[src/rtl/alu_arb_pkg.sv]
// Shared types and constants for the ALU arbiter: state encoding, default
// parameters and datapath widths.
package alu_arb_pkg;

    localparam int              NUM_REQ_DEF = 4;
    localparam int              ALU_LAT_DEF = 1;
    localparam logic [3:0]      MAX_OP_DEF  = 4'd11;

    localparam int              DATA_W = 8;
    localparam int              OP_W   = 4;
    localparam int              RES_W  = 16;
    localparam int              CNT_W  = 3;

    typedef enum logic [1:0] {
        ST_IDLE = 2'd0,
        ST_EXEC = 2'd1,
        ST_RESP = 2'd2
    } state_e;

    // Index width that stays legal for a single requester.
    function automatic int idx_width(input int n);
        return (n > 1) ? $clog2(n) : 1;
    endfunction

endpackage

[src/rtl/rr_arbiter.sv]
// Round-robin pick: first set request bit at or after ptr_i, wrapping around.
// Produces a one-hot grant and the matching index.
module rr_arbiter
    import alu_arb_pkg::*;
#(
    parameter int N = NUM_REQ_DEF
) (
    input  logic [N-1:0]               req_i,
    input  logic [idx_width(N)-1:0]    ptr_i,
    output logic [N-1:0]               grant_o,
    output logic [idx_width(N)-1:0]    idx_o
);

    localparam int IDX_W = idx_width(N);

    logic             found_s;
    logic [IDX_W-1:0] cand_s;

    // Scan the requesters starting at the pointer and keep the first hit.
    always_comb begin
        grant_o = '0;
        idx_o   = '0;
        found_s = 1'b0;
        cand_s  = '0;
        for (int k = 0; k < N; k++) begin
            cand_s = IDX_W'((int'(ptr_i) + k) % N);
            if (!found_s && req_i[cand_s]) begin
                found_s         = 1'b1;
                grant_o[cand_s] = 1'b1;
                idx_o           = cand_s;
            end else begin
                found_s = found_s;
            end
        end
    end

endmodule

[src/rtl/alu_arbiter.sv]
// Shares one multi-cycle ALU between NUM_REQ requesters: round-robin grant in
// IDLE, operand hold for ALU_LAT cycles, then a one-cycle response strobe.
module alu_arbiter
    import alu_arb_pkg::*;
#(
    parameter int              NUM_REQ = NUM_REQ_DEF,
    parameter int              ALU_LAT = ALU_LAT_DEF,
    parameter logic [OP_W-1:0] MAX_OP  = MAX_OP_DEF
) (
    input  logic                                clk,
    input  logic                                rst,
    input  logic [NUM_REQ-1:0]                  req_valid,
    output logic [NUM_REQ-1:0]                  req_ready,
    input  logic [NUM_REQ-1:0][DATA_W-1:0]      req_a,
    input  logic [NUM_REQ-1:0][DATA_W-1:0]      req_b,
    input  logic [NUM_REQ-1:0][OP_W-1:0]        req_op,
    input  logic [NUM_REQ-1:0]                  req_cin,
    output logic [DATA_W-1:0]                   alu_a,
    output logic [DATA_W-1:0]                   alu_b,
    output logic [OP_W-1:0]                     alu_op,
    output logic                                alu_cin,
    input  logic [RES_W-1:0]                    alu_result,
    input  logic                                alu_cout,
    input  logic                                alu_zflag,
    output logic                                resp_valid,
    output logic [idx_width(NUM_REQ)-1:0]       resp_id,
    output logic [RES_W-1:0]                    resp_result,
    output logic                                resp_cout,
    output logic                                resp_zflag,
    output logic                                resp_err,
    output logic                                busy
);

    localparam int              IDX_W    = idx_width(NUM_REQ);
    localparam logic [CNT_W-1:0] CNT_LOAD = CNT_W'(ALU_LAT - 1);

    state_e              state_q;
    logic [IDX_W-1:0]    ptr_q;
    logic [IDX_W-1:0]    ptr_d;
    logic [CNT_W-1:0]    cnt_q;
    logic [IDX_W-1:0]    id_q;
    logic                busy_q;
    logic [DATA_W-1:0]   alu_a_q;
    logic [DATA_W-1:0]   alu_b_q;
    logic [OP_W-1:0]     alu_op_q;
    logic                alu_cin_q;
    logic                resp_valid_q;
    logic [IDX_W-1:0]    resp_id_q;
    logic [RES_W-1:0]    resp_result_q;
    logic                resp_cout_q;
    logic                resp_zflag_q;
    logic                resp_err_q;

    logic [NUM_REQ-1:0]  grant_s;
    logic [IDX_W-1:0]    gnt_idx_s;
    logic                take_s;

    rr_arbiter #(.N(NUM_REQ)) u_rr (
        .req_i   (req_valid),
        .ptr_i   (ptr_q),
        .grant_o (grant_s),
        .idx_o   (gnt_idx_s)
    );

    // Grant is visible only in IDLE outside reset; pointer moves past the winner.
    always_comb begin
        req_ready = '0;
        take_s    = 1'b0;
        ptr_d     = '0;
        if (!rst && (state_q == ST_IDLE)) begin
            req_ready = grant_s;
            take_s    = |grant_s;
        end else begin
            req_ready = '0;
            take_s    = 1'b0;
        end
        if (gnt_idx_s == IDX_W'(NUM_REQ - 1)) begin
            ptr_d = '0;
        end else begin
            ptr_d = gnt_idx_s + IDX_W'(1);
        end
    end

    // Control FSM with registered ALU drive and response capture.
    always_ff @(posedge clk) begin
        if (rst) begin
            state_q       <= ST_IDLE;
            ptr_q         <= '0;
            cnt_q         <= '0;
            id_q          <= '0;
            busy_q        <= 1'b0;
            alu_a_q       <= '0;
            alu_b_q       <= '0;
            alu_op_q      <= '0;
            alu_cin_q     <= 1'b0;
            resp_valid_q  <= 1'b0;
            resp_id_q     <= '0;
            resp_result_q <= '0;
            resp_cout_q   <= 1'b0;
            resp_zflag_q  <= 1'b0;
            resp_err_q    <= 1'b0;
        end else begin
            resp_valid_q <= 1'b0;
            case (state_q)
                ST_IDLE: begin
                    if (take_s) begin
                        alu_a_q   <= req_a[gnt_idx_s];
                        alu_b_q   <= req_b[gnt_idx_s];
                        alu_op_q  <= req_op[gnt_idx_s];
                        alu_cin_q <= req_cin[gnt_idx_s];
                        id_q      <= gnt_idx_s;
                        ptr_q     <= ptr_d;
                        busy_q    <= 1'b1;
                        // Illegal op bypasses the ALU and answers with an error.
                        if (req_op[gnt_idx_s] > MAX_OP) begin
                            state_q       <= ST_RESP;
                            resp_valid_q  <= 1'b1;
                            resp_id_q     <= gnt_idx_s;
                            resp_result_q <= '0;
                            resp_cout_q   <= 1'b0;
                            resp_zflag_q  <= 1'b0;
                            resp_err_q    <= 1'b1;
                        end else begin
                            state_q <= ST_EXEC;
                            cnt_q   <= CNT_LOAD;
                        end
                    end
                end
                ST_EXEC: begin
                    if (cnt_q == '0) begin
                        state_q       <= ST_RESP;
                        resp_valid_q  <= 1'b1;
                        resp_id_q     <= id_q;
                        resp_result_q <= alu_result;
                        resp_cout_q   <= alu_cout;
                        resp_zflag_q  <= alu_zflag;
                        resp_err_q    <= 1'b0;
                    end else begin
                        cnt_q <= cnt_q - CNT_W'(1);
                    end
                end
                ST_RESP: begin
                    state_q <= ST_IDLE;
                    busy_q  <= 1'b0;
                end
                default: begin
                    state_q <= ST_IDLE;
                    busy_q  <= 1'b0;
                end
            endcase
        end
    end

    assign alu_a       = alu_a_q;
    assign alu_b       = alu_b_q;
    assign alu_op      = alu_op_q;
    assign alu_cin     = alu_cin_q;
    assign resp_valid  = resp_valid_q;
    assign resp_id     = resp_id_q;
    assign resp_result = resp_result_q;
    assign resp_cout   = resp_cout_q;
    assign resp_zflag  = resp_zflag_q;
    assign resp_err    = resp_err_q;
    assign busy        = busy_q;

endmodule

[config.mk]
export PLATFORM = asap7
export DESIGN_NAME = alu_arbiter
export DESIGN_NICKNAME = d
export VERILOG_FILES = /design/src/rtl/alu_arb_pkg.sv /design/src/rtl/rr_arbiter.sv /design/src/rtl/alu_arbiter.sv
export SDC_FILE = /design/constraint.sdc
export NUM_CORES = 1
export LEC_CHECK = 0
export ABC_AREA = 1
export BUFFER_PORTS_ARGS = -buffer_cell BUFx2_ASAP7_75t_R
export CAP_MARGIN = 25
export CORE_UTILIZATION = 51
export CORNER = WC
export DETAILED_ROUTE_END_ITERATION = 8
export PLACE_DENSITY_LB_ADDON = 0.1
export SYNTH_ARGS = -nofsm -noshare
export SYNTH_HDL_FRONTEND = slang
export SYNTH_SLANG_ARGS = --single-unit
[constraint.sdc]
# times in ps, capacitances in fF
create_clock -name clk -period 756 [get_ports clk]
set_input_delay 75.6 -clock clk [delete_from_list [all_inputs] [get_ports clk]]
set_output_delay 75.6 -clock clk [all_outputs]
set_load 5 [all_outputs]
## Yosys cells after proc, flatten, opt, wreduce, memory -nomap -nowiden

Index checks and enable logic that the tools add are counted.

| storage, ports and cells | value |
|---|---|
| flip-flop bits (word level) | 53 |
| bits in latches | 0 |
| RAM bits | 0 |
| ROM bits | 0 |
| input bits | 108 |
| memories | 0 |

| operators by class | value |
|---|---|
| add/sub/neg operators | 5 |
| multipliers | 0 |
| div/mod/pow operators | 0 |
| $lt $le $gt $ge | 10 |
| equality and inequality tests | 7 |
| shifts and indexed selects | 0 |
| multiplexer cells | 70 |
| bitwise gates (word level) | 4 |
| reductions and logical operators | 21 |

Operators with widths:

| cell | number |
|---|---|
| 16-bit two-way mux | 3 |
| 8-bit binary-select mux with 2-bit select | 2 |
| 16-bit case mux with 2 select lines | 1 |
| 1-bit two-way mux | 24 |
| 4-bit two-way mux | 6 |
| 2-bit two-way mux | 11 |
| 8-bit two-way mux | 2 |
| 2-bit by 3-bit < comparator with 1-bit output, second input constant | 5 |
| 4-bit OR | 3 |
| 1-bit binary-select mux with 2-bit select | 5 |
| 1-bit case mux with 2 select lines | 5 |
| 3-bit two-way mux | 3 |
| 4-bit binary-select mux with 2-bit select | 1 |
| 1-bit demux with 2-bit select | 4 |
| 2-bit by 1-bit >= comparator with 1-bit output, second input constant | 4 |
| 1-bit logical AND | 8 |
| 2-bit inequality test, second input constant | 4 |
| 2-bit case mux with 2 select lines | 2 |
| 4-bit AND reduction | 2 |
| 3-bit case mux with 2 select lines | 1 |
| 2-bit AND reduction | 3 |
| 2-bit by 1-bit adder with 2-bit output, second input constant | 2 |
| 2-bit adder, second input constant | 2 |
| 4-bit > comparator, second input constant | 1 |
| 10 further kinds | 13 |

## Longest topological paths before layout

| logic depth | value |
|---|---|
| word-level depth | 18 |
| gate-level depth with buffers | 17 |
| gate-level depth less buffers | 15 |

## Cells and area by module

A second synthesis with hierarchy kept.

| unflattened totals | value |
|---|---|
| cell total of the unflattened synthesis | 500 |
| area total of the unflattened synthesis | 59.720 um2 |

By module, submodules not included:

| module | times used | cells an instance | area each (um2) |
|---|---|---|---|
| alu_arbiter | 1 | 428 | 51.744 |
| rr_arbiter | 1 | 72 | 7.975 |

## Worst setup path before layout

OpenSTA, ideal clock, no wires.

| path | value |
|---|---|
| path type | register to register |
| start point | register ptr_q[0] |
| end point | register resp_cout_q (netlist: resp_cout) |
| setup time | 29.9 ps |
| arrival | 624.2 ps |
| required time | 726.1 ps |
| path slack | 102.0 ps |
| stages on the path, launching flop included | 18 |
| clock period less this slack | 654.0 ps |
| cell sequence | DFFHQNx1 BUFx6f NAND2x1 INVx1 NOR2x1 NOR2x1 OAI21x1 NOR2x1 NAND2x1 INVx2 NOR2x2 NAND2x1 OAI21x1 INVx2 AOI21x1 BUFx6f NAND2x1 AOI21x1 |

| on the way | value |
|---|---|
| cells in the longest elaborated chain, start to end | 17 |

Ends and longest elaborated chain:

| item | RTL line | text |
|---|---|---|
| start, declared | alu_arbiter.sv:38 | `logic [IDX_W-1:0] ptr_q;` |
| start signal, assigned | alu_arbiter.sv:112 | `ptr_q <= ptr_d;` |
| parallel branches: the longest is 16 deep, another holds 2-bit by 1-bit adder with 2-bit output | - |  |
| 4-bit AND reduction (no line) (*) | - |  |
| end signal, assigned | alu_arbiter.sv:135 | `resp_cout_q <= alu_cout;` |
| end, declared | alu_arbiter.sv:50 | `logic resp_cout_q;` |

Mark *: on every way between the ends. The select of a mux whose other input is x is not followed.
A chain may end at the register's enable or synchronous reset.

## Worst setup path in the final report

| path | value |
|---|---|
| start point | register ptr_q[1] |
| end point | register cnt_q[0] |

| on the way | value |
|---|---|
| cells in the longest elaborated chain, start to end | 17 |

Ends and longest elaborated chain:

| item | RTL line | text |
|---|---|---|
| parallel branches: the longest is 16 deep, another holds 2-bit by 1-bit adder with 2-bit output | - |  |
| 4-bit AND reduction (no line) (*) | - |  |
| end signal, assigned | alu_arbiter.sv:139 | `cnt_q <= cnt_q - CNT_W'(1);` |
| end, declared | alu_arbiter.sv:40 | `logic [CNT_W-1:0] cnt_q;` |

Marked as above.

==> summary.md <==
| Metric | Value |
|---|---|
| Cts bufs inserted | 5 |
| Power Total | between 0.0005 and 0.0006 W |
| Clock slew at reported path FFs | between 80 and 90 ps |
| Core ar. | 96.1 µm² |
| Avg Cell Area, Syn | roughly 0.12 µm² |
| Cells taking the most area after synthesis | DFFHQNx1, AOI21x1, NAND2x1 |
| DR WL M3 | just under 500 µm |
| Hold buffer count at cts | 0 |
| Starting Density | between 50% and 60% |
| Largest family of logic cells by synthesized area | compound AO/OA/AOI/OAI gates |
| Count of buffer and inverter cells on the critical path | 4 |
| CP endpoint kind | flop |
| Top cell type's share of synthesized area | approximately 30% |
| Compound-Gate Fraction of Synth Area | around a third |
| FP Rows | 36 |
| Die Wd | between 10 and 15 µm |
| CTS tree | done |
| Adder-cell share of the synthesized area | 0% |
| Final Hold Vio Count | 0 |
| Final setup vio count | 0 |
| Clock Skews | ~12 ps |
| Final period utilization | 95.9% |
| Sequential area share after synthesis | between 30% and 40% |
| Max Freq | around 1400 MHz |
| Vias after detailed routing | just over 4000 |
| Placed wire-length estimate | around 890 µm |
| Netlist cell types | 23 |
| I/O pin cnt | ~160 |
| Arrival time at the worst endpoint | between 700 and 800 ps |
| Cell mode on critical path | OAI21x1 |
| TritonCTS Sinks | 53 |
| CTS H-tree lvls | 2 |
| Synth warnings | 1 |
| Post-Synthesis Net Count | 538 |
| Peak supply drop | ~0.0026 V |
| Worst-case clock buffer depth | 2 |
| Top_reg_cell synth | DFFHQNx1 |
| Via/cell ratio | between 6 and 7 |
| Largest area contributor in the netlist | DFFHQNx1 |
| Critical Path RT | between 800 and 900 ps |
| Die footprint | between 100 and 150 µm² |
| Area Growth Syn to Fin | 27.8% |
| PortBufs | around 160 |
| Crit Path Class | reg2reg |
| Static Leak | 742 nW |
| DR WL/cell | about 1.7 µm |
| # DRC | 0 |
| Crit path time final | 725 ps |
| CP top delay family | simple AND/OR/NAND/NOR gates |
| Final hold slack | ~3.9 ps |
| Post-synthesis cell area | between 50 and 60 µm² |
| CTS Root Cell | BUFx2 |
| Number of routed nets with antenna violations | 0 |
| Run status | complete, no violations |
| Clk Latency, worst-skew pair | between 90 and 100 ps |
| Drt pass-1 iters | 4 |
| First-pass GRT wire length | about 1800 µm |
| Worst path slowest cell | DFFHQNx1 |
| Worst-path cell chain | INVx1 -> AOI21x1 -> NOR2x2 -> OAI21x1 -> NOR2x1 -> NAND2x1 -> INVx2 -> NOR2x2 -> NAND2x1 -> OAI21x1 -> INVx2 -> BUFx4 -> OAI21x1 -> NAND3x1 -> AOI21x1 |
| Number of global-route vias before repair | roughly 4100 |
| Total wire length | approximately 1100 µm |
| Slowest cell delay on critical path | about 140 ps |
| Total Nets Final | slightly below 700 |
| Ant. Diodes | 0 |
| Total gr overflow | 0 |
| DR iter-0 viols | 33 |
| Max Fanout on Critical Path | 21 |
| Pin count of the biggest net entering global routing | 33 |
| All-Layer GR Usage | a little under a tenth |
| DRT M2 WL | 376 µm |
| Xor and xnor area share after synthesis | 0.636% |
| Slew HR | around a third |
| Simple-gate share of the synthesized area | a little under a quarter |
| Slew @ Worst Pin | about 210 ps |
| Gate Count Post-Synth | 430 |
| Die Y | roughly 12 µm |
| Hold Path Class | in2reg |
| Share of cells above drive strength 1 | 35.4% |
| Pins Over Slew Limit | 0 |
| Startpoint types | flop |
| #FFs+latches synth | 53 |
| PwrDens | slightly above 8000 nW/µm² |
| Ys async rst share | 0% |
| Gpl congestion | 0.574 |
| Max_cap viols | 0 |
| Routed length on M4 | 164 µm |
[stage by stage]
| stage | worst slack [ps] | setup TNS [ps] | std cells | utilization (%) | cell area [µm²] |
|---|---|---|---|---|---|
| after floorplan | 102 | 0 | 430 | - | 50.4 |
| after global placement | 29.9 | 0 | 641 | 65.0 | 62.4 |
| after detailed placement | 5.67 | 0 | 641 | 65.0 | 62.4 |
| after CTS | 1.87 | 0 | 650 | 66.3 | 63.6 |
| after global routing | -4.00 | -4.00 | 657 | 67.1 | 64.5 |
| final | 30.6 | 0 | 657 | 67.1 | 64.5 |
[cells in the mapped netlist (2+ instances only)]
cell      count
AO21x1       23
DFFHQNx1     53
BUFx2        17
AO22x1       31
NAND3x1       8
OA21x2       11
AND2x2        6
OAI21x1      22
INVx1        68
NOR2x1       39
INVx2         4
NAND2x1      59
NOR2x2        3
BUFx6f        3
BUFx3         2
AND3x1        7
AOI21x1      68
[path summary, 6_finish.rpt]
| check | from | cells after the start | to | slack (ps) |
|---|---|---|---|---|
| worst max register to register | ptr_q[1] | 15 | cnt_q[0] | 31 |
| worst max-delay path | ptr_q[1] | 15 | cnt_q[0] | 31 |
| worst min-delay path | alu_result[5] | 3 | resp_result[5] | 4 |
| worst min register to register | alu_b[5] | 2 | alu_b[5] | 96 |
[cell families (layout without fill, tap and decap cells)]
kind of cell / count (synthesis) / in the layout
xor+xnor: 2 / 2
compound gates: 156 / 156
buf+inv: 95 / 250
flops: 53 / 53
simple gates: 124 / 124
[worst register-to-register path: stages, from the launching register on]
cell	delay, ps
DFFHQNx1	142
INVx1	60
AOI21x1	47
NOR2x2	37
OAI21x1	33
NOR2x1	42
NAND2x1	44
INVx2	23
NOR2x2	34
NAND2x1	26
OAI21x1	31
INVx2	19
BUFx4	69
OAI21x1	48
NAND3x1	25
AOI21x1	19
[per-layer routing]
metal  vias to the layer above  share of wire, %  GRT usage (%)
M6                           0                 0              0
M1                        1706                 -              -
M4                          85                15           5.78
M2                        2030                34           19.2
M3                         264                44           18.7
M5                           2               6.8           2.59
M7                           -                 0              0
[report_power, final]
group,leakage (nW),switching [W],internal [W]
logic,579,0.000232,0.000131
clock network,21.0,0.0000217,0.0000210
registers,142,0.0000101,0.000104
[state kept, by name (all words and copies together), names as in the netlist, 2 cells and up]
| signal | count |
|---|---|
| resp_id | 2 |
| cnt_q | 3 |
| id_q | 2 |
| alu_b | 8 |
| resp_result | 16 |
| state_q | 2 |
| ptr_q | 2 |
| alu_a | 8 |
| alu_op | 4 |
[layout make-up]
cell class / instances / area (µm²)
clock buffer: 7 / 1.01
clock inverter: 1 / 0.117
fill: 568 / 31.6
inverter: 72 / 3.22
multi-input combinational: 282 / 29.9
sequential: 53 / 15.5
tap: 72 / 2.10
timing repair buffer: 170 / 12.7
[repair_timing]
action                     in CTS  in global routing
setup endpoints to repair       5                 24
pin swaps                       2                  3
gates cloned                    0                  0
gates resized for setup         1                 10
setup buffers                   1                  7
[placed cells by master, fill, tap and decap left out, types with 11 or more instances in the layout]
cell / netlist / routed
BUFx2: 17 / 170
INVx1: 68 / 68
AOI21x1: 68 / 68
NAND2x1: 59 / 58
DFFHQNx1: 53 / 53
NOR2x1: 39 / 39
AO22x1: 31 / 31
AO21x1: 23 / 23
OAI21x1: 22 / 22
OA21x2: 11 / 11
(Power assumes the default switching activity.)
